The PDK used here is IHP SG13G2 with a modified .lib file: the timing, capacitance and power values were changed, while the .lef, .gds and wire RC files are unchanged. All results below are for the modified .lib, and differ from what the original PDK gives.

===== config.mk =====
export PLATFORM = ihp-sg13g2
export DESIGN_NAME = p2p_cfg_regs_flat
export DESIGN_NICKNAME = d
export VERILOG_FILES = /design/src/rtl/p2p_cfg_regs_if.sv /design/src/rtl/p2p_cfg_regs.sv /design/src/flat_wrapper.sv
export SDC_FILE = /design/constraint.sdc
export NUM_CORES = 1
export LEC_CHECK = 0
export ABC_CLOCK_PERIOD_IN_PS = 2700
export CORE_MARGIN = 35
export CORE_UTILIZATION = 65
export CTS_BUF_LIST = sg13g2_buf_8
export CTS_CLUSTER_DIAMETER = 150
export DETAILED_ROUTE_END_ITERATION = 10
export DONT_BUFFER_PORTS = 1
export LIB_FILES = /design/modified/sg13g2_stdcell_typ_1p20V_25C.lib
export PLACE_DENSITY = 0.84
export SLEW_MARGIN = 10
export SYNTH_ARGS = -nofsm -noshare
export SYNTH_HDL_FRONTEND = slang
export SYNTH_SLANG_ARGS = --single-unit

===== constraint.sdc =====
create_clock -name axil_aclk -period 2.7 [get_ports axil_aclk]
set_input_delay 0.405 -clock axil_aclk [delete_from_list [all_inputs] [get_ports axil_aclk]]
set_output_delay 0.405 -clock axil_aclk [all_outputs]
set_load 0.005 [all_outputs]

===== src/rtl/p2p_cfg_regs_if.sv =====
// AXI4-Lite bundle between the host and the P2P filter
// configuration register file.
interface p2p_cfg_regs_if #(
  parameter int ADDR_W = 12
);
  logic              awvalid;
  logic              awready;
  logic [ADDR_W-1:0] awaddr;
  logic              wvalid;
  logic              wready;
  logic [31:0]       wdata;
  logic [3:0]        wstrb;
  logic              bvalid;
  logic              bready;
  logic [1:0]        bresp;
  logic              arvalid;
  logic              arready;
  logic [ADDR_W-1:0] araddr;
  logic              rvalid;
  logic              rready;
  logic [31:0]       rdata;
  logic [1:0]        rresp;

  modport slave (
    input  awvalid, awaddr, wvalid, wdata, wstrb,
    input  bready, arvalid, araddr, rready,
    output awready, wready, bvalid, bresp,
    output arready, rvalid, rdata, rresp
  );

  modport master (
    output awvalid, awaddr, wvalid, wdata, wstrb,
    output bready, arvalid, araddr, rready,
    input  awready, wready, bvalid, bresp,
    input  arready, rvalid, rdata, rresp
  );
endinterface


===== src/rtl/p2p_cfg_regs.sv =====
// P2P filter rule registers and saturating status
// counters behind an AXI4-Lite slave port.
module p2p_cfg_regs #(
  parameter int ADDR_W    = 12,
  parameter int NUM_RULES = 2
) (
  input  logic                  axil_aclk,
  input  logic                  axil_rst,
  p2p_cfg_regs_if.slave         s_axil,
  output logic [383:0]          filter_rules,
  input  logic                  rule0_hit,
  input  logic                  rule1_hit,
  input  logic                  pkt_seen,
  input  logic                  pkt_drop
);

  if (NUM_RULES != 2) begin : g_bad_rules
    $error("p2p_cfg_regs: NUM_RULES must be 2");
  end

  localparam logic [1:0] OKAY   = 2'b00;
  localparam logic [1:0] SLVERR = 2'b10;

  typedef enum logic [1:0] {
    W_IDLE, W_HAVE_AW, W_HAVE_W, W_RESP
  } wstate_t;

  typedef enum logic {
    R_IDLE, R_RESP
  } rstate_t;

  wstate_t           wstate;
  rstate_t           rstate;
  logic [ADDR_W-1:0] wa;
  logic [31:0]       wd;
  logic [3:0]        ws;
  logic              commit;
  logic [31:0]       rf [12];
  logic [31:0]       cnt_hit0;
  logic [31:0]       cnt_hit1;
  logic [31:0]       cnt_seen;
  logic [31:0]       cnt_drop;
  logic              aw_fire;
  logic              w_fire;
  logic              have_aw;
  logic              have_w;
  logic [ADDR_W-1:0] wa_next;
  logic [3:0]        woff;
  logic              wok;
  logic [3:0]        clr;
  logic [3:0]        roff;
  logic [31:0]       rsel;
  logic              unused_bits;

  function automatic logic in_range(
    input logic [ADDR_W-1:0] a
  );
    return a[ADDR_W-1:6] == '0;
  endfunction

  function automatic logic [31:0] cnt_next(
    input logic [31:0] c,
    input logic        p,
    input logic        cl
  );
    if (cl) return '0;
    if (p && c != '1) return c + 32'd1;
    return c;
  endfunction

  assign unused_bits = ^{wa[1:0], s_axil.araddr[1:0]};

  always_comb begin
    aw_fire = s_axil.awvalid && s_axil.awready;
    w_fire  = s_axil.wvalid && s_axil.wready;
    have_aw = (wstate == W_HAVE_AW) || aw_fire;
    have_w  = (wstate == W_HAVE_W) || w_fire;
    wa_next = aw_fire ? s_axil.awaddr : wa;
    woff    = wa[5:2];
    wok     = in_range(wa);
    for (int i = 0; i < 4; i++) begin
      clr[i] = commit && wok && (woff == 4'(12 + i));
    end
  end

  // commit is a one-cycle flag aligned with the first W_RESP cycle
  always_ff @(posedge axil_aclk) begin
    if (axil_rst) begin
      wstate         <= W_IDLE;
      s_axil.awready <= 1'b1;
      s_axil.wready  <= 1'b1;
      s_axil.bvalid  <= 1'b0;
      s_axil.bresp   <= OKAY;
      wa             <= '0;
      wd             <= '0;
      ws             <= '0;
      commit         <= 1'b0;
    end else begin
      commit <= 1'b0;
      if (wstate != W_RESP) begin
        if (aw_fire) begin
          wa             <= s_axil.awaddr;
          s_axil.awready <= 1'b0;
        end
        if (w_fire) begin
          wd            <= s_axil.wdata;
          ws            <= s_axil.wstrb;
          s_axil.wready <= 1'b0;
        end
        if (have_aw && have_w) begin
          wstate        <= W_RESP;
          commit        <= 1'b1;
          s_axil.bvalid <= 1'b1;
          s_axil.bresp  <= in_range(wa_next) ? OKAY : SLVERR;
        end else if (have_aw) begin
          wstate <= W_HAVE_AW;
        end else if (have_w) begin
          wstate <= W_HAVE_W;
        end
      end else if (s_axil.bready) begin
        wstate         <= W_IDLE;
        s_axil.bvalid  <= 1'b0;
        s_axil.bresp   <= OKAY;
        s_axil.awready <= 1'b1;
        s_axil.wready  <= 1'b1;
      end
    end
  end

  always_ff @(posedge axil_aclk) begin
    if (axil_rst) begin
      for (int i = 0; i < 12; i++) rf[i] <= '0;
    end else if (commit && wok && woff < 4'd12) begin
      for (int b = 0; b < 4; b++) begin
        if (ws[b]) rf[woff][8*b +: 8] <= wd[8*b +: 8];
      end
    end
  end

  always_ff @(posedge axil_aclk) begin
    if (axil_rst) begin
      cnt_hit0 <= '0;
      cnt_hit1 <= '0;
      cnt_seen <= '0;
      cnt_drop <= '0;
    end else begin
      cnt_hit0 <= cnt_next(cnt_hit0, rule0_hit, clr[0]);
      cnt_hit1 <= cnt_next(cnt_hit1, rule1_hit, clr[1]);
      cnt_seen <= cnt_next(cnt_seen, pkt_seen, clr[2]);
      cnt_drop <= cnt_next(cnt_drop, pkt_drop, clr[3]);
    end
  end

  always_comb begin
    filter_rules = '0;
    for (int r = 0; r < 2; r++) begin
      filter_rules[192*r +: 192] = {
        rf[6*r], rf[6*r+1], rf[6*r+2],
        rf[6*r+3], rf[6*r+4], rf[6*r+5]
      };
    end
  end

  always_comb begin
    roff = s_axil.araddr[5:2];
    rsel = '0;
    unique case (1'b1)
      (roff < 4'd12):  rsel = rf[roff];
      (roff == 4'd12): rsel = cnt_hit0;
      (roff == 4'd13): rsel = cnt_hit1;
      (roff == 4'd14): rsel = cnt_seen;
      (roff == 4'd15): rsel = cnt_drop;
    endcase
  end

  always_ff @(posedge axil_aclk) begin
    if (axil_rst) begin
      rstate         <= R_IDLE;
      s_axil.arready <= 1'b1;
      s_axil.rvalid  <= 1'b0;
      s_axil.rdata   <= '0;
      s_axil.rresp   <= OKAY;
    end else begin
      unique case (rstate)
        R_IDLE: begin
          if (s_axil.arvalid) begin
            rstate         <= R_RESP;
            s_axil.arready <= 1'b0;
            s_axil.rvalid  <= 1'b1;
            if (in_range(s_axil.araddr)) begin
              s_axil.rdata <= rsel;
              s_axil.rresp <= OKAY;
            end else begin
              s_axil.rdata <= '0;
              s_axil.rresp <= SLVERR;
            end
          end
        end
        R_RESP: begin
          if (s_axil.rready) begin
            rstate         <= R_IDLE;
            s_axil.arready <= 1'b1;
            s_axil.rvalid  <= 1'b0;
            s_axil.rdata   <= '0;
            s_axil.rresp   <= OKAY;
          end
        end
      endcase
    end
  end

endmodule


===== src/flat_wrapper.sv =====
// flat-port wrapper written by rule: the top's interface ports become plain ports
module p2p_cfg_regs_flat 
#(
  parameter int ADDR_W    = 12,
  parameter int NUM_RULES = 2
)
  (axil_aclk, axil_rst, filter_rules, rule0_hit, rule1_hit, pkt_seen, pkt_drop, s_axil_awvalid, s_axil_awaddr, s_axil_wvalid, s_axil_wdata, s_axil_wstrb, s_axil_bready, s_axil_arvalid, s_axil_araddr, s_axil_rready, s_axil_awready, s_axil_wready, s_axil_bvalid, s_axil_bresp, s_axil_arready, s_axil_rvalid, s_axil_rdata, s_axil_rresp);
  p2p_cfg_regs_if #(.ADDR_W(ADDR_W)) s_axil_i ();
  input  logic axil_aclk;
  input  logic axil_rst;
  output logic [383:0] filter_rules;
  input  logic rule0_hit;
  input  logic rule1_hit;
  input  logic pkt_seen;
  input  logic pkt_drop;
  input wire logic [$bits(s_axil_i.awvalid)-1:0] s_axil_awvalid;
  input wire logic [$bits(s_axil_i.awaddr)-1:0] s_axil_awaddr;
  input wire logic [$bits(s_axil_i.wvalid)-1:0] s_axil_wvalid;
  input wire logic [$bits(s_axil_i.wdata)-1:0] s_axil_wdata;
  input wire logic [$bits(s_axil_i.wstrb)-1:0] s_axil_wstrb;
  input wire logic [$bits(s_axil_i.bready)-1:0] s_axil_bready;
  input wire logic [$bits(s_axil_i.arvalid)-1:0] s_axil_arvalid;
  input wire logic [$bits(s_axil_i.araddr)-1:0] s_axil_araddr;
  input wire logic [$bits(s_axil_i.rready)-1:0] s_axil_rready;
  output wire logic [$bits(s_axil_i.awready)-1:0] s_axil_awready;
  output wire logic [$bits(s_axil_i.wready)-1:0] s_axil_wready;
  output wire logic [$bits(s_axil_i.bvalid)-1:0] s_axil_bvalid;
  output wire logic [$bits(s_axil_i.bresp)-1:0] s_axil_bresp;
  output wire logic [$bits(s_axil_i.arready)-1:0] s_axil_arready;
  output wire logic [$bits(s_axil_i.rvalid)-1:0] s_axil_rvalid;
  output wire logic [$bits(s_axil_i.rdata)-1:0] s_axil_rdata;
  output wire logic [$bits(s_axil_i.rresp)-1:0] s_axil_rresp;
  assign s_axil_i.awvalid = s_axil_awvalid;
  assign s_axil_i.awaddr = s_axil_awaddr;
  assign s_axil_i.wvalid = s_axil_wvalid;
  assign s_axil_i.wdata = s_axil_wdata;
  assign s_axil_i.wstrb = s_axil_wstrb;
  assign s_axil_i.bready = s_axil_bready;
  assign s_axil_i.arvalid = s_axil_arvalid;
  assign s_axil_i.araddr = s_axil_araddr;
  assign s_axil_i.rready = s_axil_rready;
  assign s_axil_awready = s_axil_i.awready;
  assign s_axil_wready = s_axil_i.wready;
  assign s_axil_bvalid = s_axil_i.bvalid;
  assign s_axil_bresp = s_axil_i.bresp;
  assign s_axil_arready = s_axil_i.arready;
  assign s_axil_rvalid = s_axil_i.rvalid;
  assign s_axil_rdata = s_axil_i.rdata;
  assign s_axil_rresp = s_axil_i.rresp;
  p2p_cfg_regs #(.ADDR_W(ADDR_W), .NUM_RULES(NUM_RULES)) u_core (.axil_aclk(axil_aclk), .axil_rst(axil_rst), .s_axil(s_axil_i), .filter_rules(filter_rules), .rule0_hit(rule0_hit), .rule1_hit(rule1_hit), .pkt_seen(pkt_seen), .pkt_drop(pkt_drop));
endmodule

===== ihp-sg13g2_excerpts/config.mk =====
# Excerpt of ihp-sg13g2/config.mk
# A value set with ?= is a default, which the design's own settings replace.
export DONT_USE_CELLS += \
sg13g2_lgcp_1 \
sg13g2_sighold \
sg13g2_slgcp_1 \
sg13g2_dfrbp_2
export IO_PLACER_V ?= Metal2
export IO_PLACER_H ?= Metal3
export MIN_ROUTING_LAYER    ?= Metal2
export MAX_ROUTING_LAYER    ?= Metal5

===== ihp-sg13g2_excerpts/tech.lef =====
# Excerpt of ihp-sg13g2/lef/sg13g2_tech.lef
LAYER Metal1
  TYPE ROUTING ;
  DIRECTION HORIZONTAL ;
  PITCH 0.42 ;
  WIDTH 0.16 ;
END Metal1
LAYER Metal2
  TYPE ROUTING ;
  DIRECTION VERTICAL ;
  PITCH 0.48 ;
  WIDTH 0.20 ;
END Metal2
LAYER Metal3
  TYPE ROUTING ;
  DIRECTION HORIZONTAL ;
  PITCH 0.42 ;
  WIDTH 0.20 ;
END Metal3
LAYER Metal4
  TYPE ROUTING ;
  DIRECTION VERTICAL ;
  PITCH 0.48 ;
  WIDTH 0.20 ;
END Metal4
LAYER Metal5
  TYPE ROUTING ;
  DIRECTION HORIZONTAL ;
  PITCH 0.42 ;
  WIDTH 0.20 ;
END Metal5
# Excerpt of ihp-sg13g2/lef/sg13g2_stdcell.lef
SITE CoreSite
  CLASS CORE ;
  SIZE 0.48 BY 3.78 ;
END CoreSite

===== ihp-sg13g2_excerpts/setRC.tcl =====
# Excerpt of ihp-sg13g2/setRC.tcl
# kohm/um and pF/um, for estimates until the routed wires are extracted.
set_layer_rc -layer Metal2 -resistance 2.53519E-03 -capacitance 1.69121E-04
set_layer_rc -layer Metal3 -resistance 1.54329E-03 -capacitance 1.82832E-04
set_layer_rc -layer Metal4 -resistance 6.31424E-04 -capacitance 1.66454E-04
set_layer_rc -layer Metal5 -resistance 6.84051E-04 -capacitance 8.57431E-05
set_wire_rc -signal -resistance 2.07259E-03 -capacitance 1.73072E-04
set_wire_rc -clock -resistance 2.48603E-03 -capacitance 1.44812E-04

===== ihp-sg13g2_excerpts/modified/cells.lib =====
/* modified .lib (not the original values) */
/* An excerpt, not the whole library; the values are the modified ones that the flow read. It holds,
   for a selection of cell families, the type with the most total area after synthesis (run 1). Some
   cells of the worst setup path after layout (run 1) are included. Some of that path's arcs have
   their delay table, with only the index points near the path's slews and loads. Of an arc's
   conditions, only those that set its delay on the path are kept. The other tables are samples, cut
   to their first index points. Everything else is left out. */
/* /design/modified/sg13g2_stdcell_typ_1p20V_25C.lib (modified) */
library (sg13g2_stdcell_typ_1p20V_25C) {
  delay_model : table_lookup;
  capacitive_load_unit (1,pf);
  leakage_power_unit : "1pW";
  time_unit : "1ns";
  voltage_unit : "1V";
  nom_voltage : 1.2;
  power_lut_template (POWER_7x7ds1) {
    variable_1 : input_transition_time;
    variable_2 : total_output_net_capacitance;
  }
  lu_table_template (TIMING_DELAY_7x7ds1) {
    variable_1 : input_net_transition;
    variable_2 : total_output_net_capacitance;
  }
  power_lut_template (passive_POWER_7x1ds1) {
    variable_1 : input_transition_time;
  }
  cell (sg13g2_a21oi_1) {
    area : 9.072;
    cell_leakage_power : 112.187;
    pin (Y) {
      direction : "output";
      function : "!((A1*A2)+B1)";
      max_capacitance : 0.3;
      timing () {
        related_pin : "A1";
        timing_sense : negative_unate;
        timing_type : combinational;
        cell_rise (TIMING_DELAY_7x7ds1) {
          index_1 ("0.0186, 0.0966");
          index_2 ("0.001, 0.0234");
          values ( \
            "0.0511321, 0.194786", \
            "0.0791861, 0.230167" \
          );
        }
      }
    }
    pin (A1) {
      direction : "input";
      capacitance : 0.00262211;
      rise_capacitance : 0.00259775;
      fall_capacitance : 0.00264647;
    }
    pin (A2) {
      direction : "input";
      capacitance : 0.00265306;
      rise_capacitance : 0.00269336;
      fall_capacitance : 0.00261275;
    }
    pin (B1) {
      direction : "input";
      capacitance : 0.00250411;
      rise_capacitance : 0.00256546;
      fall_capacitance : 0.00244278;
    }
  }
  cell (sg13g2_and3_1) {
    area : 12.7008;
    cell_leakage_power : 118.796;
    pin (X) {
      direction : "output";
      function : "(A*B*C)";
      max_capacitance : 0.3;
      timing () {
        related_pin : "A";
        timing_sense : positive_unate;
        timing_type : combinational;
        cell_rise (TIMING_DELAY_7x7ds1) {
          index_1 ("0.0186, 0.0966");
          index_2 ("0.001, 0.0234, 0.039");
          values ( \
            "0.105183, 0.193644, 0.245081", \
            "0.142389, 0.231447, 0.283221" \
          );
        }
      }
    }
    pin (A) {
      direction : "input";
      capacitance : 0.00271322;
      rise_capacitance : 0.0027056;
      fall_capacitance : 0.00272083;
    }
    pin (B) {
      direction : "input";
      capacitance : 0.00269042;
      rise_capacitance : 0.00273549;
      fall_capacitance : 0.00264535;
    }
    pin (C) {
      direction : "input";
      capacitance : 0.00269905;
      rise_capacitance : 0.00275697;
      fall_capacitance : 0.00264113;
    }
  }
  cell (sg13g2_buf_1) {
    area : 7.2576;
    cell_leakage_power : 82.7377;
    pin (X) {
      direction : "output";
      function : "A";
      max_capacitance : 0.3;
      timing () {
        related_pin : "A";
        timing_sense : positive_unate;
        timing_type : combinational;
        cell_rise (TIMING_DELAY_7x7ds1) {
          index_1 ("0.0966, 0.174, 0.3294");
          index_2 ("0.001, 0.0234, 0.039, 0.0648");
          values ( \
            "0.0730174, 0.131321, 0.16973, 0.232927", \
            "0.0913334, 0.150286, 0.188622, 0.251926", \
            "0.116959, 0.17838, 0.216644, 0.279661" \
          );
        }
      }
    }
    pin (A) {
      direction : "input";
      capacitance : 0.00251236;
      rise_capacitance : 0.00254493;
      fall_capacitance : 0.0024798;
    }
  }
  cell (sg13g2_dfrbpq_1) {
    area : 48.9888;
    cell_leakage_power : 592.199;
    pin (Q) {
      direction : "output";
      function : "IQ";
      max_capacitance : 0.3;
      timing () {
        related_pin : "CLK";
        timing_sense : non_unate;
        timing_type : rising_edge;
        cell_rise (TIMING_DELAY_7x7ds1) {
          index_1 ("0.0186, 0.0966");
          index_2 ("0.001, 0.0234, 0.039");
          values ( \
            "0.243847, 0.345627, 0.4132", \
            "0.302457, 0.405135, 0.472889" \
          );
        }
      }
    }
    pin (CLK) {
      direction : "input";
      capacitance : 0.00279738;
      rise_capacitance : 0.00299904;
      fall_capacitance : 0.0025621;
      internal_power () {
        rise_power (passive_POWER_7x1ds1) {
          index_1 ("0.0186, 0.0966");
          values ( \
            "0.0125934, 0.012153" \
          );
        }
      }
    }
    pin (D) {
      direction : "input";
      capacitance : 0.00143382;
      rise_capacitance : 0.00142363;
      fall_capacitance : 0.00144402;
    }
    pin (RESET_B) {
      direction : "input";
      capacitance : 0.00513753;
      rise_capacitance : 0.00514756;
      fall_capacitance : 0.00512916;
    }
    ff (IQ,IQN) {
      clear : "RESET_B'";
      clocked_on : "CLK";
      next_state : "D";
    }
  }
  cell (sg13g2_inv_1) {
    area : 5.4432;
    cell_leakage_power : 61.7431;
    pin (Y) {
      direction : "output";
      function : "!(A)";
      max_capacitance : 0.3;
      timing () {
        related_pin : "A";
        timing_sense : negative_unate;
        timing_type : combinational;
        cell_rise (TIMING_DELAY_7x7ds1) {
          index_1 ("0.0186, 0.0966");
          index_2 ("0.001, 0.0234");
          values ( \
            "0.0195365, 0.0806521", \
            "0.0378417, 0.12101" \
          );
        }
      }
    }
    pin (A) {
      direction : "input";
      capacitance : 0.00278143;
      rise_capacitance : 0.00283162;
      fall_capacitance : 0.00273124;
    }
  }
  cell (sg13g2_mux2_1) {
    area : 18.144;
    cell_leakage_power : 253.729;
    pin (X) {
      direction : "output";
      function : "(!S*A0)+(S*A1)";
      max_capacitance : 0.3;
      timing () {
        related_pin : "S";
        timing_sense : negative_unate;
        timing_type : combinational;
        when : "(A0 * !A1)";
        cell_rise (TIMING_DELAY_7x7ds1) {
          index_1 ("0.3294, 0.6408");
          index_2 ("0.001, 0.0234");
          values ( \
            "0.304421, 0.410579", \
            "0.366612, 0.473134" \
          );
        }
      }
      internal_power () {
        related_pin : "S";
        rise_power (POWER_7x7ds1) {
          index_1 ("0.0186, 0.0966");
          index_2 ("0.001, 0.0234");
          values ( \
            "0.0102568, 0.0106868", \
            "0.0101535, 0.0105618" \
          );
        }
      }
    }
    pin (A0) {
      direction : "input";
      capacitance : 0.00344788;
      rise_capacitance : 0.00350053;
      fall_capacitance : 0.00339522;
    }
    pin (A1) {
      direction : "input";
      capacitance : 0.00357692;
      rise_capacitance : 0.00362936;
      fall_capacitance : 0.00352448;
    }
    pin (S) {
      direction : "input";
      capacitance : 0.00626238;
      rise_capacitance : 0.00631977;
      fall_capacitance : 0.006205;
    }
  }
  cell (sg13g2_nand2_1) {
    area : 7.2576;
    cell_leakage_power : 93.4324;
    pin (Y) {
      direction : "output";
      function : "!(A*B)";
      max_capacitance : 0.3;
    }
    pin (A) {
      direction : "input";
      capacitance : 0.00314566;
      rise_capacitance : 0.00319113;
      fall_capacitance : 0.0031002;
    }
    pin (B) {
      direction : "input";
      capacitance : 0.00324615;
      rise_capacitance : 0.00337467;
      fall_capacitance : 0.00311762;
    }
  }
  cell (sg13g2_nand2_2) {
    area : 10.8864;
    pin (Y) {
      direction : "output";
      function : "!(A*B)";
      max_capacitance : 0.6;
      timing () {
        related_pin : "A";
        timing_sense : negative_unate;
        timing_type : combinational;
        cell_fall (TIMING_DELAY_7x7ds1) {
          index_1 ("0.6408, 1.263");
          index_2 ("0.078, 0.1296");
          values ( \
            "0.407463, 0.538529", \
            "0.546404, 0.716732" \
          );
        }
      }
    }
    pin (A) {
      direction : "input";
      capacitance : 0.00609487;
      rise_capacitance : 0.0061958;
      fall_capacitance : 0.00599394;
    }
    pin (B) {
      direction : "input";
      capacitance : 0.00622731;
      rise_capacitance : 0.00648802;
      fall_capacitance : 0.00596661;
    }
  }
  cell (sg13g2_nor2b_1) {
    area : 9.072;
    cell_leakage_power : 82.0625;
    pin (Y) {
      direction : "output";
      function : "!(A+!B_N)";
      max_capacitance : 0.3;
      internal_power () {
        related_pin : "B_N";
        rise_power (POWER_7x7ds1) {
          index_1 ("0.0186, 0.0966, 0.174");
          index_2 ("0.001, 0.0234");
          values ( \
            "0.00497706, 0.00516785", \
            "0.00486341, 0.00510762", \
            "0.00482537, 0.00504968" \
          );
        }
      }
    }
    pin (A) {
      direction : "input";
      capacitance : 0.00286501;
      rise_capacitance : 0.00293743;
      fall_capacitance : 0.00279259;
    }
    pin (B_N) {
      direction : "input";
      capacitance : 0.00222061;
      rise_capacitance : 0.00225021;
      fall_capacitance : 0.00219103;
    }
  }
  cell (sg13g2_nor3_1) {
    area : 9.072;
    pin (Y) {
      direction : "output";
      function : "!(A+B+C)";
      max_capacitance : 0.3;
      timing () {
        related_pin : "C";
        timing_sense : negative_unate;
        timing_type : combinational;
        cell_rise (TIMING_DELAY_7x7ds1) {
          index_1 ("0.0186, 0.0966, 0.174, 0.3294");
          index_2 ("0.039, 0.0648");
          values ( \
            "0.353265, 0.556269", \
            "0.380223, 0.583784", \
            "0.407236, 0.610998", \
            "0.465038, 0.668934" \
          );
        }
      }
    }
    pin (A) {
      direction : "input";
      capacitance : 0.00295076;
      rise_capacitance : 0.00291073;
      fall_capacitance : 0.00299078;
    }
    pin (B) {
      direction : "input";
      capacitance : 0.00296181;
      rise_capacitance : 0.0029524;
      fall_capacitance : 0.00297124;
    }
    pin (C) {
      direction : "input";
      capacitance : 0.00284078;
      rise_capacitance : 0.00291666;
      fall_capacitance : 0.00276491;
    }
  }
  cell (sg13g2_o21ai_1) {
    area : 9.072;
    cell_leakage_power : 143.103;
    pin (Y) {
      direction : "output";
      function : "!((A1+A2)*B1)";
      max_capacitance : 0.3;
      timing () {
        related_pin : "A1";
        timing_sense : negative_unate;
        timing_type : combinational;
        cell_rise (TIMING_DELAY_7x7ds1) {
          index_1 ("0.0186, 0.0966, 0.174");
          index_2 ("0.001, 0.0234, 0.039");
          values ( \
            "0.106946, 0.357803, 0.529574", \
            "0.152557, 0.409651, 0.581875", \
            "0.182214, 0.454024, 0.626878" \
          );
        }
      }
    }
    pin (A1) {
      direction : "input";
      capacitance : 0.00289953;
      rise_capacitance : 0.00297919;
      fall_capacitance : 0.00281987;
    }
    pin (A2) {
      direction : "input";
      capacitance : 0.00287292;
      rise_capacitance : 0.00303368;
      fall_capacitance : 0.00271215;
    }
    pin (B1) {
      direction : "input";
      capacitance : 0.00276028;
      rise_capacitance : 0.00283767;
      fall_capacitance : 0.00268289;
    }
  }
  cell (sg13g2_or3_1) {
    area : 12.7008;
    cell_leakage_power : 115.827;
    pin (X) {
      direction : "output";
      function : "(A+B+C)";
      max_capacitance : 0.3;
      timing () {
        related_pin : "A";
        timing_sense : positive_unate;
        timing_type : combinational;
        cell_rise (TIMING_DELAY_7x7ds1) {
          index_1 ("0.0186, 0.0966");
          index_2 ("0.001, 0.0234, 0.039");
          values ( \
            "0.0574552, 0.117655, 0.156557", \
            "0.0938434, 0.154395, 0.193261" \
          );
        }
      }
    }
    pin (A) {
      direction : "input";
      capacitance : 0.00259423;
      rise_capacitance : 0.00260481;
      fall_capacitance : 0.00258366;
    }
    pin (B) {
      direction : "input";
      capacitance : 0.00252763;
      rise_capacitance : 0.00256438;
      fall_capacitance : 0.00249088;
    }
    pin (C) {
      direction : "input";
      capacitance : 0.00240308;
      rise_capacitance : 0.00249939;
      fall_capacitance : 0.00230678;
    }
  }
  cell (sg13g2_tiehi) {
    area : 7.2576;
    cell_leakage_power : 77.8086;
    pin (L_HI) {
      direction : "output";
      function : "1";
    }
  }
  cell (sg13g2_xnor2_1) {
    area : 14.5152;
    cell_leakage_power : 177.238;
    pin (Y) {
      direction : "output";
      function : "!(A^B)";
      max_capacitance : 0.3;
      timing () {
        related_pin : "A";
        timing_sense : non_unate;
        timing_type : combinational;
        cell_rise (TIMING_DELAY_7x7ds1) {
          index_1 ("0.0186, 0.0966");
          index_2 ("0.001, 0.0234, 0.039");
          values ( \
            "0.0652753, 0.223698, 0.331616", \
            "0.0983254, 0.2623, 0.370655" \
          );
        }
      }
    }
    pin (A) {
      direction : "input";
      capacitance : 0.00663371;
      rise_capacitance : 0.00667288;
      fall_capacitance : 0.00659455;
    }
    pin (B) {
      direction : "input";
      capacitance : 0.00600421;
      rise_capacitance : 0.00602934;
      fall_capacitance : 0.00597907;
    }
  }
}

# results with the modified .lib
# After elaboration in Yosys (flattened, before gate mapping)
# Memory sizes are Yosys's and may differ from the RTL's.
# Cells that the tools add are included.
# word_totals
wordCells,174
register_bits,221
input_bits,71
ram_bits,384
memories,1
latch_bits,0
mem_bits_ro,0
# memory_table
memory,words,word_bits,read_ports,rd_clocked_by_memory_dff,wr,line_no,text
u_core.rf,12,32,13,0,12,p2p_cfg_regs.sv:38,logic [31:0] rf [12];
# classes
reduce_logical,32
magnitude_cmp,2
n_mul,0
mux,93
addsub,4
eq_ne,21
div,0
shift,0
bitwise,2
# ops
cell,n
$mux W32,20
$pmux W32 S5,1
$add A32 B1 Y32 const B,4
$ne A32 B32 Y1 const B,4
$pmux W32 S2,1
$mux W1,53
$eq A4 B4 Y1 const B,8
$reduce_or A32 Y1,1
$mux W2,11
$logic_not A6 Y1,3
$reduce_and A2 Y1,7
$logic_and A1 B1 Y1,13
$mux W12,1
$reduce_bool A2 Y1,5
$lt A4 B4 Y1 const B,2
$mux W4,2
$ne A2 B2 Y1 const B,4
$pmux W1 S2,3
$ne A2 B1 Y1 const B,2
$ne A4 B2 Y1 const B,1
$pmux W2 S2,1
$eq A2 B1 Y1 const B,1
$eq A2 B2 Y1 const B,1
$logic_or A1 B1 Y1,2
other kinds (2),3

# Depth between registers and ports, before layout
# Gate-level depths: netlist (run 1).
# depth
word_depth,9
depth_mapped,10

# Worst setup path after synthesis (run 1)
# Ideal clock, no wire load.
# synth_timing
path_type,input -> register
start,input s_axil_araddr[3]
end,register u_core.s_axil.rdata[17] (netlist name)
path_stages,6
path_slack_ns,1.001
arrival_time_ns,1.491
n_path_buf,2
cell_sequence,buf_2 -> buf_2 -> mux4_1 -> mux2_1 -> a22oi_1 -> o21ai_1
# synth_between
elab_chain_len,5
elab_cells_between_ends,10
classes_between,order compare: 1; eq/ne: 4; mux: 4; memory: 1
# synth_rtl
element,line_no,text
"start, declared",flat_wrapper.sv:23,input wire logic [$bits(s_axil_i.araddr)-1:0] s_axil_araddr;
$mem_v2 Z12 W32 (tied with other cells),--,
$pmux W32 S5 (*),p2p_cfg_regs.sv:167,unique case (1'b1)
$mux W32 (*),p2p_cfg_regs.sv:190,if (in_range(s_axil.araddr)) begin
$mux W32 (*),p2p_cfg_regs.sv:186,if (s_axil.arvalid) begin
$pmux W32 S2 (*),p2p_cfg_regs.sv:184,unique case (rstate)
# Mark *: on every way between the ends. The rest lies on a longest branch, timed or not. The select of a mux whose other input is x is not followed.
# A chain may end at the register's enable or synchronous reset.

# The excerpt's cells in the synthesized netlist (run 1)
# synth_cell_usage
cell,n,area_um2
dfrbpq_1,601,29442.3
mux2_1,462,8382.5
nor2b_1,388,3519.9
buf_1,205,1487.8
nand2_1,186,1349.9
a21oi_1,123,1115.9
o21ai_1,101,916.3
or3_1,51,647.7
and3_1,45,571.5
nand2_2,43,468.1
nor3_1,45,408.2
inv_1,38,206.8
xnor2_1,4,58.1
tiehi,1,7.3
other types (23),756,11194.8
all cells,3049,59777.2

# Worst setup path after layout (run 1), arc by arc
# Extracted parasitics: loads include the wires, and delays are computed at the effective capacitance, not at the whole load.
# layout_launch
path_type,register -> register
launch_clock_arrival_ns,0.3350
# layout_arcs
cell,pins,edges,wire_delay_in_ns,input_transition_ns,fanout,output_load_pF,cell_delay_ns,out_arrival_ns
dfrbpq_1,CLK->Q,rise->rise,0.0000,0.0290,3,0.0216,0.3453,0.6803
buf_1,A->X,rise->rise,0.0005,0.1481,8,0.0336,0.1688,0.8497
nand2b_1,B->Y,rise->fall,0.0004,0.1259,4,0.0179,0.1368,0.9869
nor3_1,C->Y,fall->rise,0.0002,0.1116,4,0.0586,0.5393,1.5264
nand2_2,A->Y,rise->fall,0.0014,0.6682,8,0.0892,0.4395,1.9672
mux2_1,S->X,fall->rise,0.0055,0.3465,1,0.0044,0.3240,2.2968
# layout_path_end
arrival_time_ns,2.2968
required_ns,2.8370
path_slack_ns,0.5402

# results with the modified .lib
==> metrics.csv, run 1 <==
stage,metric,value,unit
outcome,outcome,"complete, but fails checks",
outcome,failing checks,fanout limit,
global_routing,largest net degree at the start of global routing,447,
placement,Port Buffers,0,
layout,cell area after layout,63050,um^2
clocking,Max Root-Sink Buffers,3,
clocking,CTS tree,built,
worst_hold_path,Hold WC Path Type,input port to register,
placement,Area after DPL,60740,um^2
run,max-cap check violation count,0,
placement,post-place setup slack,-0.08667,ns
sta,RSZ-0062 raised after global routing,no,
synth,synth warn,9,
sta,Least-Margin Pin Slew,0.9141,ns
clocking,clk root buf,buf_8,
route,Starting DRT DRC Count,1978,
power,power density over the cells,308.4,nW/um^2
sta,Max Fclk,0.4630,GHz
layout,n_diodes,0,
power,LEAKAGE,2544,nW
sta,period utilization,0.7999,
synth,average size of a mapped cell,19.61,um^2
route,DR vias/cell,6.845,
clocking,postcts setup bufs,0,
sta,max-fanout violation count,1,
clocking,# hold bufs at CTS,0,
global_routing,number of global-route vias before repair,22960,
power,Sw Ratio,0.1400,
route,Avg WL per Cell,42.40,um
setup_path,Worst Setup Start Kind,register,
route,Antenna Nets Post-Route,0,
synth,Syn Inst Count,3049,
floorplanning,Starting Density,0.6610,
global_routing,initial antenna violation count,0,
synth,Post-Syn Area,59780,um^2
floorplanning,chip height,373.3,um
layout,Final nets,3542,
route,detailed-route via count,23790,
clocking,Clock Latency Late Sink,0.34,ns
clocking,cts bufs inserted,93,
setup_path,FF-to-FF setup slack,0.54,ns
route,residual DRC count,0,
route,"wirelength, routed",147300,um
sta,final setup fails,0,
layout,Syn-to-layout area delta,5.463,%
power,Sw Pwr,0.002722,W
floorplanning,Ports,496,
floorplanning,Die Wd,373.3,um
layout,post-route insts no fill,3475,
global_routing,Total GRT Usage,0.1330,
sta,headroom to the max-slew limit,0.6355,
synth,Yosys reg bits,601,
setup_path,CP required,2.84,ns
floorplanning,Placeable Area,90450,um^2
sta,Hold Fails Final Rpt,0,
sta,final setup margin,0.5402,ns
clocking,H-tree lvl count,4,
power,PnR Total Power,0.01944,W
clocking,"CTS clk-pin slew, worst paths",0.03,ns
setup_path,Crit Path Category,register to register,
floorplanning,Rows,79,
layout,share of cells above drive strength 1,0.05065,
sta,"Slew Viols, Final",0,
placement,placed cell count,3376,
setup_path,CP max FO,8,
floorplanning,DIE AREA,139300,um^2
clocking,CTS sink cnt,601,
setup_path,crit path capture type,register,
sta,Final Skew,0.01298,ns
synth,sequential share of the synthesized area,0.4925,
power,Gate power share,0.030,
sta,Final Critical Period,2.160,ns
layout,"commonest cells after routing, fill and taps aside","601 x dfrbpq_1, 601 x tiehi, 462 x mux2_1",
route,router iterations before antenna repair,5,
clocking,# resized after CTS,0,
power,peak supply drop,5.247,mV
power,sequential power share,0.715,
floorplanning,# Taps,0,
placement,Post-DP HPWL,115600,um
power,cell-internal power,0.01672,W
setup_path,CP arrival,2.30,ns
global_routing,first-pass GRT wire length,205500,um
synth,ys flop type,dfrbpq_1,
synth,distinct cell type count after synthesis,37,
power,clock share of power,0.255,
global_routing,GR Overflow Total,0,
placement,routability congestion estimate,0.5982,
[flip-flops by register name (all words and copies together), names as in the netlist]
signal	count
u_core.commit	1
u_core.ws	4
u_core.s_axil.bvalid	1
u_core.cnt_seen	32
u_core.s_axil.bresp	1
u_core.cnt_hit1	32
u_core.cnt_hit0	32
u_core.cnt_drop	32
u_core.s_axil.awready	1
u_core.wa	10
u_core.s_axil.rdata	32
u_core.s_axil.rresp	1
u_core.s_axil.arready	1
u_core.rf	384
u_core.wstate	2
u_core.rstate	1
u_core.s_axil.rvalid	1
u_core.s_axil.wready	1
u_core.wd	32
[routing by layer]
metal	track usage	part of all wire	wire length [um]	up-vias
Metal1	-	-	-	11300
Metal2	0.3206	0.50	73200	11460
Metal3	0.2159	0.45	66120	987
Metal4	0.005360	0.052	7727	35
Metal5	0.0001959	0.0020	294	-
[synthesized netlist by cell type (all sizes together), types with 38 or more instances]
master / instances / area [um^2]
nand4: 39 / 424.6
mux2: 462 / 8383
nor2b: 388 / 3520
o21ai: 101 / 916.3
a21oi: 125 / 1145
inv: 38 / 206.8
a22oi: 96 / 1041
and2: 62 / 562.5
dfrbpq: 601 / 29440
nor3: 56 / 587.9
nand3: 40 / 362.9
and3: 45 / 571.5
or3: 51 / 647.7
nand2: 229 / 1818
buf: 428 / 4563
nor2: 100 / 729.4
mux4: 96 / 3658
[final timing paths]
path,start,to,depth (start not counted)
setup / recovery,u_core.wa[4]$_SDFFE_PP0P_,u_core.rf[4][11]$_SDFFCE_PN0P_,5
hold reg to reg,u_core.wa[7]$_SDFFE_PP0P_,u_core.wa[7]$_SDFFE_PP0P_,2
setup reg to reg,u_core.wa[4]$_SDFFE_PP0P_,u_core.rf[4][11]$_SDFFCE_PN0P_,5
hold / removal,s_axil_arvalid,u_core.rstate$_SDFF_PP0_,2
[through the flow]
step | utilization | hold WS [ns] | setup TNS [ns]
2_1_floorplan | - | 0.3914 | 0
3_3_place_gp | 0.6715 | 0.4061 | -0.001588
3_5_place_dp | 0.6715 | 0.4101 | -4.934
4_1_cts | 0.6971 | 0.1344 | 0
5_1_grt | 0.6971 | 0.1261 | 0
6_report | 0.6971 | 0.1911 | 0
[cell type report]
cell class | instances | area, um^2
flip-flops and latches | 601 | 29440
fillers | 3893 | 27400
multi-input cells | 1980 | 25550
tie cells | 603 | 4376
clock buffers | 97 | 2288
repair buffers | 154 | 1156
inverters | 38 | 206.8
clock inverters | 2 | 23.59
[critical path, stage by stage, from the launching register on]
cell and delay (ns):
dfrbpq_1 0.35, buf_1 0.17, nand2b_1 0.14, nor3_1 0.54, nand2_2 0.44, mux2_1 0.32
[kinds of logic (layout without fill, tap and decap cells)]
logic type             Yosys count  after routing  share of synthesized area
AO/OA/AOI/OAI                  333            333                    0.05427
other                            2            603                  0.0002428
AND/OR/NAND/NOR               1085           1085                     0.1708
XOR/XNOR                         4              4                  0.0009713
multiplexers                   558            558                     0.2014
flip-flops                     601            601                     0.4925
buffers and inverters          466            291                    0.07980
[power groups by stage]
stage / clock (W) / sequential (W) / combinational [W]
3_3_place_gp: 0 / 0.0140 / 0.000558
3_5_place_dp: 0 / 0.0140 / 0.000574
5_1_grt: 0.00525 / 0.0139 / 0.000659
6_report: 0.00495 / 0.0139 / 0.000586
4_1_cts: 0.00492 / 0.0139 / 0.000576
2_1_floorplan: 0 / 0.0140 / 0.000626
(Power assumes the default switching activity.)
==> inputs of run 2 (changes only) <==
--- a/config.mk
+++ b/config.mk
@@ -5,15 +5,15 @@
 export SDC_FILE = /design/constraint.sdc
 export NUM_CORES = 1
 export LEC_CHECK = 0
-export ABC_CLOCK_PERIOD_IN_PS = 2700
+export ABC_CLOCK_PERIOD_IN_PS = 1930
 export CORE_MARGIN = 35
-export CORE_UTILIZATION = 65
+export CORE_UTILIZATION = 57
 export CTS_BUF_LIST = sg13g2_buf_8
 export CTS_CLUSTER_DIAMETER = 150
 export DETAILED_ROUTE_END_ITERATION = 10
 export DONT_BUFFER_PORTS = 1
 export LIB_FILES = /design/modified/sg13g2_stdcell_typ_1p20V_25C.lib
-export PLACE_DENSITY = 0.84
+export PLACE_DENSITY = 0.78
 export SLEW_MARGIN = 10
 export SYNTH_ARGS = -nofsm -noshare
 export SYNTH_HDL_FRONTEND = slang
==> constraint.sdc (replaced) <==
create_clock -name axil_aclk -period 1.93 [get_ports axil_aclk]
set_input_delay 0.2895 -clock axil_aclk [delete_from_list [all_inputs] [get_ports axil_aclk]]
set_output_delay 0.2895 -clock axil_aclk [all_outputs]
set_load 0.005 [all_outputs]
# results with the modified .lib
==> metrics.csv, run 2 (same netlist as run 1, synthesis figures left out) <==
stage,metric,value,unit,change
outcome,outcome,"complete, but fails checks",,
outcome,failing checks,fanout limit,,
setup_path,slowest CP cell,dfrbpq_1,,
clocking,cts bufs inserted,93,,unchanged
layout,"most common cell after layout, fill and taps aside",tiehi,,
global_routing,Total GRT Usage,0.1242,,-0.008710
route,Antenna Nets Post-Route,0,,unchanged
floorplanning,Placeable Area,102700,um^2,+14%
sta,Least-Margin Pin Slew,0.7655,ns,-0.1485 ns
clocking,H-tree lvl count,4,,unchanged
sta,headroom to the max-slew limit,0.6947,,+0.05923
sta,period utilization,0.9549,,+0.1549
global_routing,Metal4 Track Usage GR,0.004604,,-0.0007560
floorplanning,DIE AREA,155100,um^2,+11%
global_routing,busiest layer in global routing,Metal2,,
floorplanning,Starting Density,0.5820,,-0.07900
sta,Hold Fails Final Rpt,0,,unchanged
route,router iterations before antenna repair,5,,unchanged
clocking,Max Root-Sink Buffers,3,,unchanged
global_routing,first-pass GRT wire length,213200,um,+3.7%
global_routing,Metal3 usage in global routing,0.2024,,-0.01353
global_routing,number of global-route vias before repair,23440,,+2.1%
setup_path,CP arrival,1.97,ns,-0.33 ns
placement,Area after DPL,61950,um^2,+2.0%
route,Avg WL per Cell,42.34,um,-0.14%
layout,cell area after layout,65720,um^2,+4.2%
layout,Reg with most FFs,u_core.rf,,
floorplanning,Rows,84,,+6.3%
route,residual DRC count,0,,unchanged
setup_path,Crit Path Category,register to register,,
floorplanning,chip height,393.9,um,+5.5%
layout,share of cells above drive strength 1,0.08014,,+0.02949
layout,max reg flops,384,,unchanged
clocking,CTS tree,built,,
floorplanning,# Taps,0,,unchanged
setup_path,CP Cell Sequence,and4_1 > nand4_1 > nor4_1 > buf_1 > buf_1 > o21ai_1 > a21oi_1,,
sta,Final Critical Period,1.843,ns,-0.3169 ns
global_routing,largest net degree at the start of global routing,447,,unchanged
setup_path,Crit path top cell by count,buf_1,,
route,detailed-route via count,24510,,+3.0%
setup_path,Worst Setup Start Kind,register,,
sta,Max Fclk,0.5426,GHz,+17%
layout,Syn-to-layout area delta,9.943,%,
power,peak supply drop,6.700,mV,+28%
route,"wirelength, routed",154800,um,+5.1%
worst_hold_path,Hold WC Path Type,input port to register,,
route,Starting DRT DRC Count,1924,,-2.7%
placement,routability congestion estimate,0.5928,,-0.90%
sta,Final Skew,0.02764,ns,+0.01465 ns
setup_path,crit path capture type,register,,
floorplanning,Ports,496,,unchanged
clocking,clk root buf,buf_8,,
route,DR vias/cell,6.703,,-2.1%
sta,max-fanout violation count,1,,unchanged
sta,RSZ-0062 raised after global routing,yes,,
global_routing,initial antenna violation count,0,,unchanged
placement,Port Buffers,0,,unchanged
clocking,CTS sink cnt,601,,unchanged
power,power density over the cells,414.9,nW/um^2,+35%
setup_path,critical path's largest stage delay,0.38,ns,-0.16 ns
clocking,"CTS clk-pin slew, worst paths",0.03,ns,about the same
layout,"commonest cells after routing, fill and taps aside","601 x tiehi, 597 x dfrbpq_1, 462 x mux2_1",,
layout,n_diodes,0,,unchanged
power,LEAKAGE,3351,nW,+32%
layout,Final nets,3723,,+5.1%
placement,Post-DP HPWL,119500,um,+3.4%
global_routing,GR Overflow Total,0,,unchanged
run,max-cap check violation count,0,,unchanged
setup_path,CP required,2.06,ns,-0.78 ns
clocking,Clock Latency Late Sink,0.36,ns,+0.02 ns
floorplanning,Die Wd,393.9,um,+5.5%
setup_path,CP max FO,8,,unchanged
sta,"Slew Viols, Final",0,,unchanged
global_routing,GRT Metal2 Usage,0.2986,,-0.02200
sta,final setup fails,0,,unchanged
sta,post-route setup TNS,0,ns,unchanged
run 2: cell types whose count changed in the layout (fill, tap and decap cells not counted), sizes merged:
cell         previous run  this run
dlygate4sd3             0        24
buf                   251       408
run 2: report_power, final:
part,internal [W],total (W),switching (W)
registers,0.0194,0.0194,0.0000868
logic,0.000407,0.000881,0.000473
clock network,0.00368,0.00695,0.00327
run 2: final timing paths:
path                                        start                               to  slack [ns]  depth (start not counted)
hold reg to reg         u_core.ws[2]$_SDFFE_PP0P_        u_core.ws[2]$_SDFFE_PP0P_        0.43                          2
setup / recovery  u_core.cnt_drop[5]$_SDFFE_PP0P_  u_core.cnt_drop[4]$_SDFFE_PP0P_        0.09                          7
setup reg to reg  u_core.cnt_drop[5]$_SDFFE_PP0P_  u_core.cnt_drop[4]$_SDFFE_PP0P_        0.09                          7
hold / removal                   s_axil_wdata[16]       u_core.wd[16]$_SDFFE_PP0P_        0.08                          2
run 2: stage by stage:
stage	utilization	power (W)	worst slack, ns	std cells	hold slack [ns]
after detailed placement	0.6031	0.02044	-0.2688	3491	0.4130
after floorplan	-	0.02042	0.2818	3650	0.3914
after CTS	0.6256	0.02722	0.07338	3590	0.02347
final	0.6398	0.02727	0.08710	3656	0.07743
after global routing	0.6398	0.02782	-0.002627	3656	0.002285
after global placement	0.6031	0.02041	-0.2659	3491	0.4022
run 2: area by class of cell:
type	count	area, um^2
multi-input combinational	1980	25590
fill	4850	37000
tie	603	4376
clock buffer	97	2288
sequential	601	29450
inverter	38	206.8
clock inverter	2	23.59
timing repair buffer	335	3790
run 2: layer usage:
layer   wire (um)  vias to the layer above  part of all wire
Metal1          -                    11680                 -
Metal2      77820                    11700              0.50
Metal3      68960                     1120              0.45
Metal4       7749                       14             0.050
Metal5        271                        -            0.0018
run 2: critical path, delay by kind of cell, from the launching register on:
kind            cells  cell delay [ns]
compound gates      2             0.28
buf+inv             2             0.26
flops               1             0.38
simple gates        3             0.72
run 2: what timing repair did:
| action | CTS | global route |
|---|---|---|
| endpoints found under the hold margin | 0 | 24 |
| gates resized for setup | 0 | 80 |
| setup buffers | 0 | 43 |
| setup endpoints to repair | 0 | 374 |
| hold buffers | 0 | 24 |
==> inputs of run 3 (changes only) <==
--- a/config.mk
+++ b/config.mk
@@ -5,7 +5,8 @@
 export SDC_FILE = /design/constraint.sdc
 export NUM_CORES = 1
 export LEC_CHECK = 0
-export ABC_CLOCK_PERIOD_IN_PS = 1930
+export ABC_CLOCK_PERIOD_IN_PS = 1500
+export CAP_MARGIN = 20
 export CORE_MARGIN = 35
 export CORE_UTILIZATION = 57
 export CTS_BUF_LIST = sg13g2_buf_8
==> constraint.sdc (replaced) <==
create_clock -name axil_aclk -period 1.5 [get_ports axil_aclk]
set_input_delay 0.225 -clock axil_aclk [delete_from_list [all_inputs] [get_ports axil_aclk]]
set_output_delay 0.225 -clock axil_aclk [all_outputs]
set_load 0.005 [all_outputs]
# results with the modified .lib
==> metrics.csv, run 3 (same netlist as run 1, synthesis figures left out) <==
stage,metric,value,unit,change
route,router iterations before antenna repair,5,,unchanged
outcome,failing checks,"fanout limit, setup timing",,
sta,period utilization,1.132,,+0.1770
outcome,outcome,"complete, but fails checks",,
floorplanning,Ports,496,,unchanged
floorplanning,Placeable Area,102700,um^2,unchanged
global_routing,initial antenna violation count,4,,+4
power,power density over the cells,489.8,nW/um^2,+18%
floorplanning,# Taps,0,,unchanged
global_routing,Total GRT Usage,0.1301,,+0.005828
placement,placed cell count,3984,,+14%
placement,routability congestion estimate,0.6018,,+1.5%
route,Metal3 routed WL,71020,um,+3.0%
sta,"Slew Viols, Final",0,,unchanged
floorplanning,DIE AREA,155100,um^2,unchanged
layout,share of cells above drive strength 1,0.1317,,+0.05152
power,LEAKAGE,2878,nW,-14%
clocking,cts bufs inserted,93,,unchanged
sta,Hold Fails Final Rpt,0,,unchanged
sta,Final Skew,0.01424,ns,-0.01340 ns
worst_hold_path,Hold WC Path Type,input port to register,,
setup_path,CP arrival,1.85,ns,-0.12 ns
route,routed length on Metal2,83880,um,+7.8%
sta,headroom to the max-slew limit,0.8057,,+0.1110
clocking,CTS sink cnt,601,,unchanged
clocking,clk root buf,buf_8,,
route,routed wl Metal4,10470,um,+35%
power,PnR Total Power,0.03555,W,+30%
power,sequential power share,0.703,,-0.010
route,Antenna Nets Post-Route,0,,unchanged
sta,final setup fails,470,,+470
clocking,Max Root-Sink Buffers,3,,unchanged
global_routing,number of global-route vias before repair,26000,,+11%
setup_path,Worst Setup Start Kind,register,,
route,residual DRC count,0,,unchanged
clocking,CTS tree,built,,
layout,"most common cell after layout, fill and taps aside",tiehi,,
layout,register area,29470,um^2,about the same
power,Sw Pwr,0.005186,W,+35%
sta,Final Critical Period,1.698,ns,-0.1451 ns
setup_path,CP required,1.65,ns,-0.41 ns
layout,Syn-to-layout area delta,21.42,%,
floorplanning,Rows,84,,unchanged
route,"wirelength, routed",165900,um,+7.2%
placement,Area after DPL,67010,um^2,+8.2%
layout,Reg with most FFs,u_core.rf,,
route,Avg WL per Cell,39.30,um,-7.2%
global_routing,first-pass GRT wire length,224800,um,+5.5%
clocking,H-tree lvl count,4,,unchanged
power,Gate power share,0.044,,+0.012
power,Sw Ratio,0.1459,,+0.005359
floorplanning,Starting Density,0.5820,,unchanged
power,peak supply drop,6.293,mV,-6.1%
setup_path,Crit Path Category,register to register,,
global_routing,GR Overflow Total,0,,unchanged
route,detailed-route via count,27280,,+11%
clocking,Clock Latency Late Sink,0.34,ns,-0.02 ns
placement,Post-DP HPWL,127100,um,+6.3%
layout,multi-input logic area,26120,um^2,+2.1%
floorplanning,chip height,393.9,um,unchanged
floorplanning,Die Wd,393.9,um,unchanged
placement,Port Buffers,0,,unchanged
layout,cell area after layout,72590,um^2,+10%
power,cell-internal power,0.03036,W,+30%
clocking,"CTS clk-pin slew, worst paths",0.03,ns,about the same
setup_path,crit path capture type,register,,
sta,Max Fclk,0.5890,GHz,+8.5%
route,Starting DRT DRC Count,2323,,+21%
layout,max reg flops,384,,unchanged
layout,fillers,4330,,-11%
layout,n_diodes,0,,unchanged
layout,Final nets,4290,,+15%
sta,Least-Margin Pin Slew,0.4872,ns,-0.2783 ns
setup_path,CP max FO,3,,-5
global_routing,largest net degree at the start of global routing,447,,unchanged
route,DR vias/cell,6.460,,-3.6%
sta,max-fanout violation count,4,,+3
run,max-cap check violation count,0,,unchanged
power,clock share of power,0.253,,-0.002
layout,post-route insts no fill,4223,,+16%
layout,"commonest cells after routing, fill and taps aside","601 x tiehi, 591 x buf_1, 586 x dfrbpq_1",,
sta,final setup margin,-0.1978,ns,-0.2849 ns
sta,RSZ-0062 raised after global routing,yes,,
-- run 3: metrics by stage --
step | setup slack, ns | hold slack (ns) | setup TNS [ns] | utilization
6_report | -0.1978 | 0.04560 | -28.98 | 0.7066
5_1_grt | -0.5911 | 0.001544 | -77.83 | 0.7066
4_1_cts | -0.3037 | 0.001459 | -103.87 | 0.6879
3_5_place_dp | -0.7554 | 0.3581 | -295.08 | 0.6523
3_3_place_gp | -0.7288 | 0.3522 | -285.93 | 0.6523
2_1_floorplan | -0.1195 | 0.3471 | -0.8254 | -
-- run 3: power by group through the flow --
stage	clock, W	combinational, W	sequential (W)
floorplan	0	0.00113	0.0251
detailed placement	0	0.00120	0.0252
CTS	0.00894	0.00129	0.0250
finish	0.00900	0.00155	0.0250
global placement	0	0.00116	0.0252
global route	0.00954	0.00170	0.0250
-- run 3: critical path, stage by stage (launching register included) --
cell	delay (ns)
dfrbpq_1	0.29
and4_2	0.26
nand4_1	0.17
buf_2	0.12
nor3_2	0.15
buf_2	0.12
nand4_1	0.13
mux2_1	0.27
-- run 3: timing repair --
action | CTS | global route
gates cloned | 0 | 2
hold buffers | 40 | 7
endpoints found under the setup margin | 518 | 593
hold endpoints to repair | 40 | 7
resized for setup | 70 | 200
pin swaps | 49 | 105
setup buffers | 38 | 64
-- run 3: layout make-up --
class | count | share of cell area
Clock buffer | 97 | 0.03152
Sequential cell | 601 | 0.4060
Tie cell | 603 | 0.06029
Clock inverter | 2 | 0.0003250
Inverter | 38 | 0.002850
Multi-Input combinational cell | 1980 | 0.3598
Timing Repair Buffer | 902 | 0.1392
-- run 3: worst paths after layout --
path	startpoint	end	slack [ns]	cells past startpoint
max	u_core.cnt_hit0[6]$_SDFFE_PP0P_	u_core.cnt_hit0[29]$_SDFFE_PP0P_	-0.20	7
min reg2reg	u_core.ws[0]$_SDFFE_PP0P_	u_core.ws[0]$_SDFFE_PP0P_	0.42	2
max reg2reg	u_core.cnt_hit0[6]$_SDFFE_PP0P_	u_core.cnt_hit0[29]$_SDFFE_PP0P_	-0.20	7
min	s_axil_wdata[28]	u_core.wd[28]$_SDFFE_PP0P_	0.05	2
-- run 3: per-layer routing --
metal / vias up / track usage / share of wire
Metal3: 1398 / 0.2028 / 0.43
Metal4: 29 / 0.009638 / 0.063
Metal5: - / 0.001403 / 0.0035
Metal2: 13020 / 0.3181 / 0.51
Metal1: 12830 / - / -
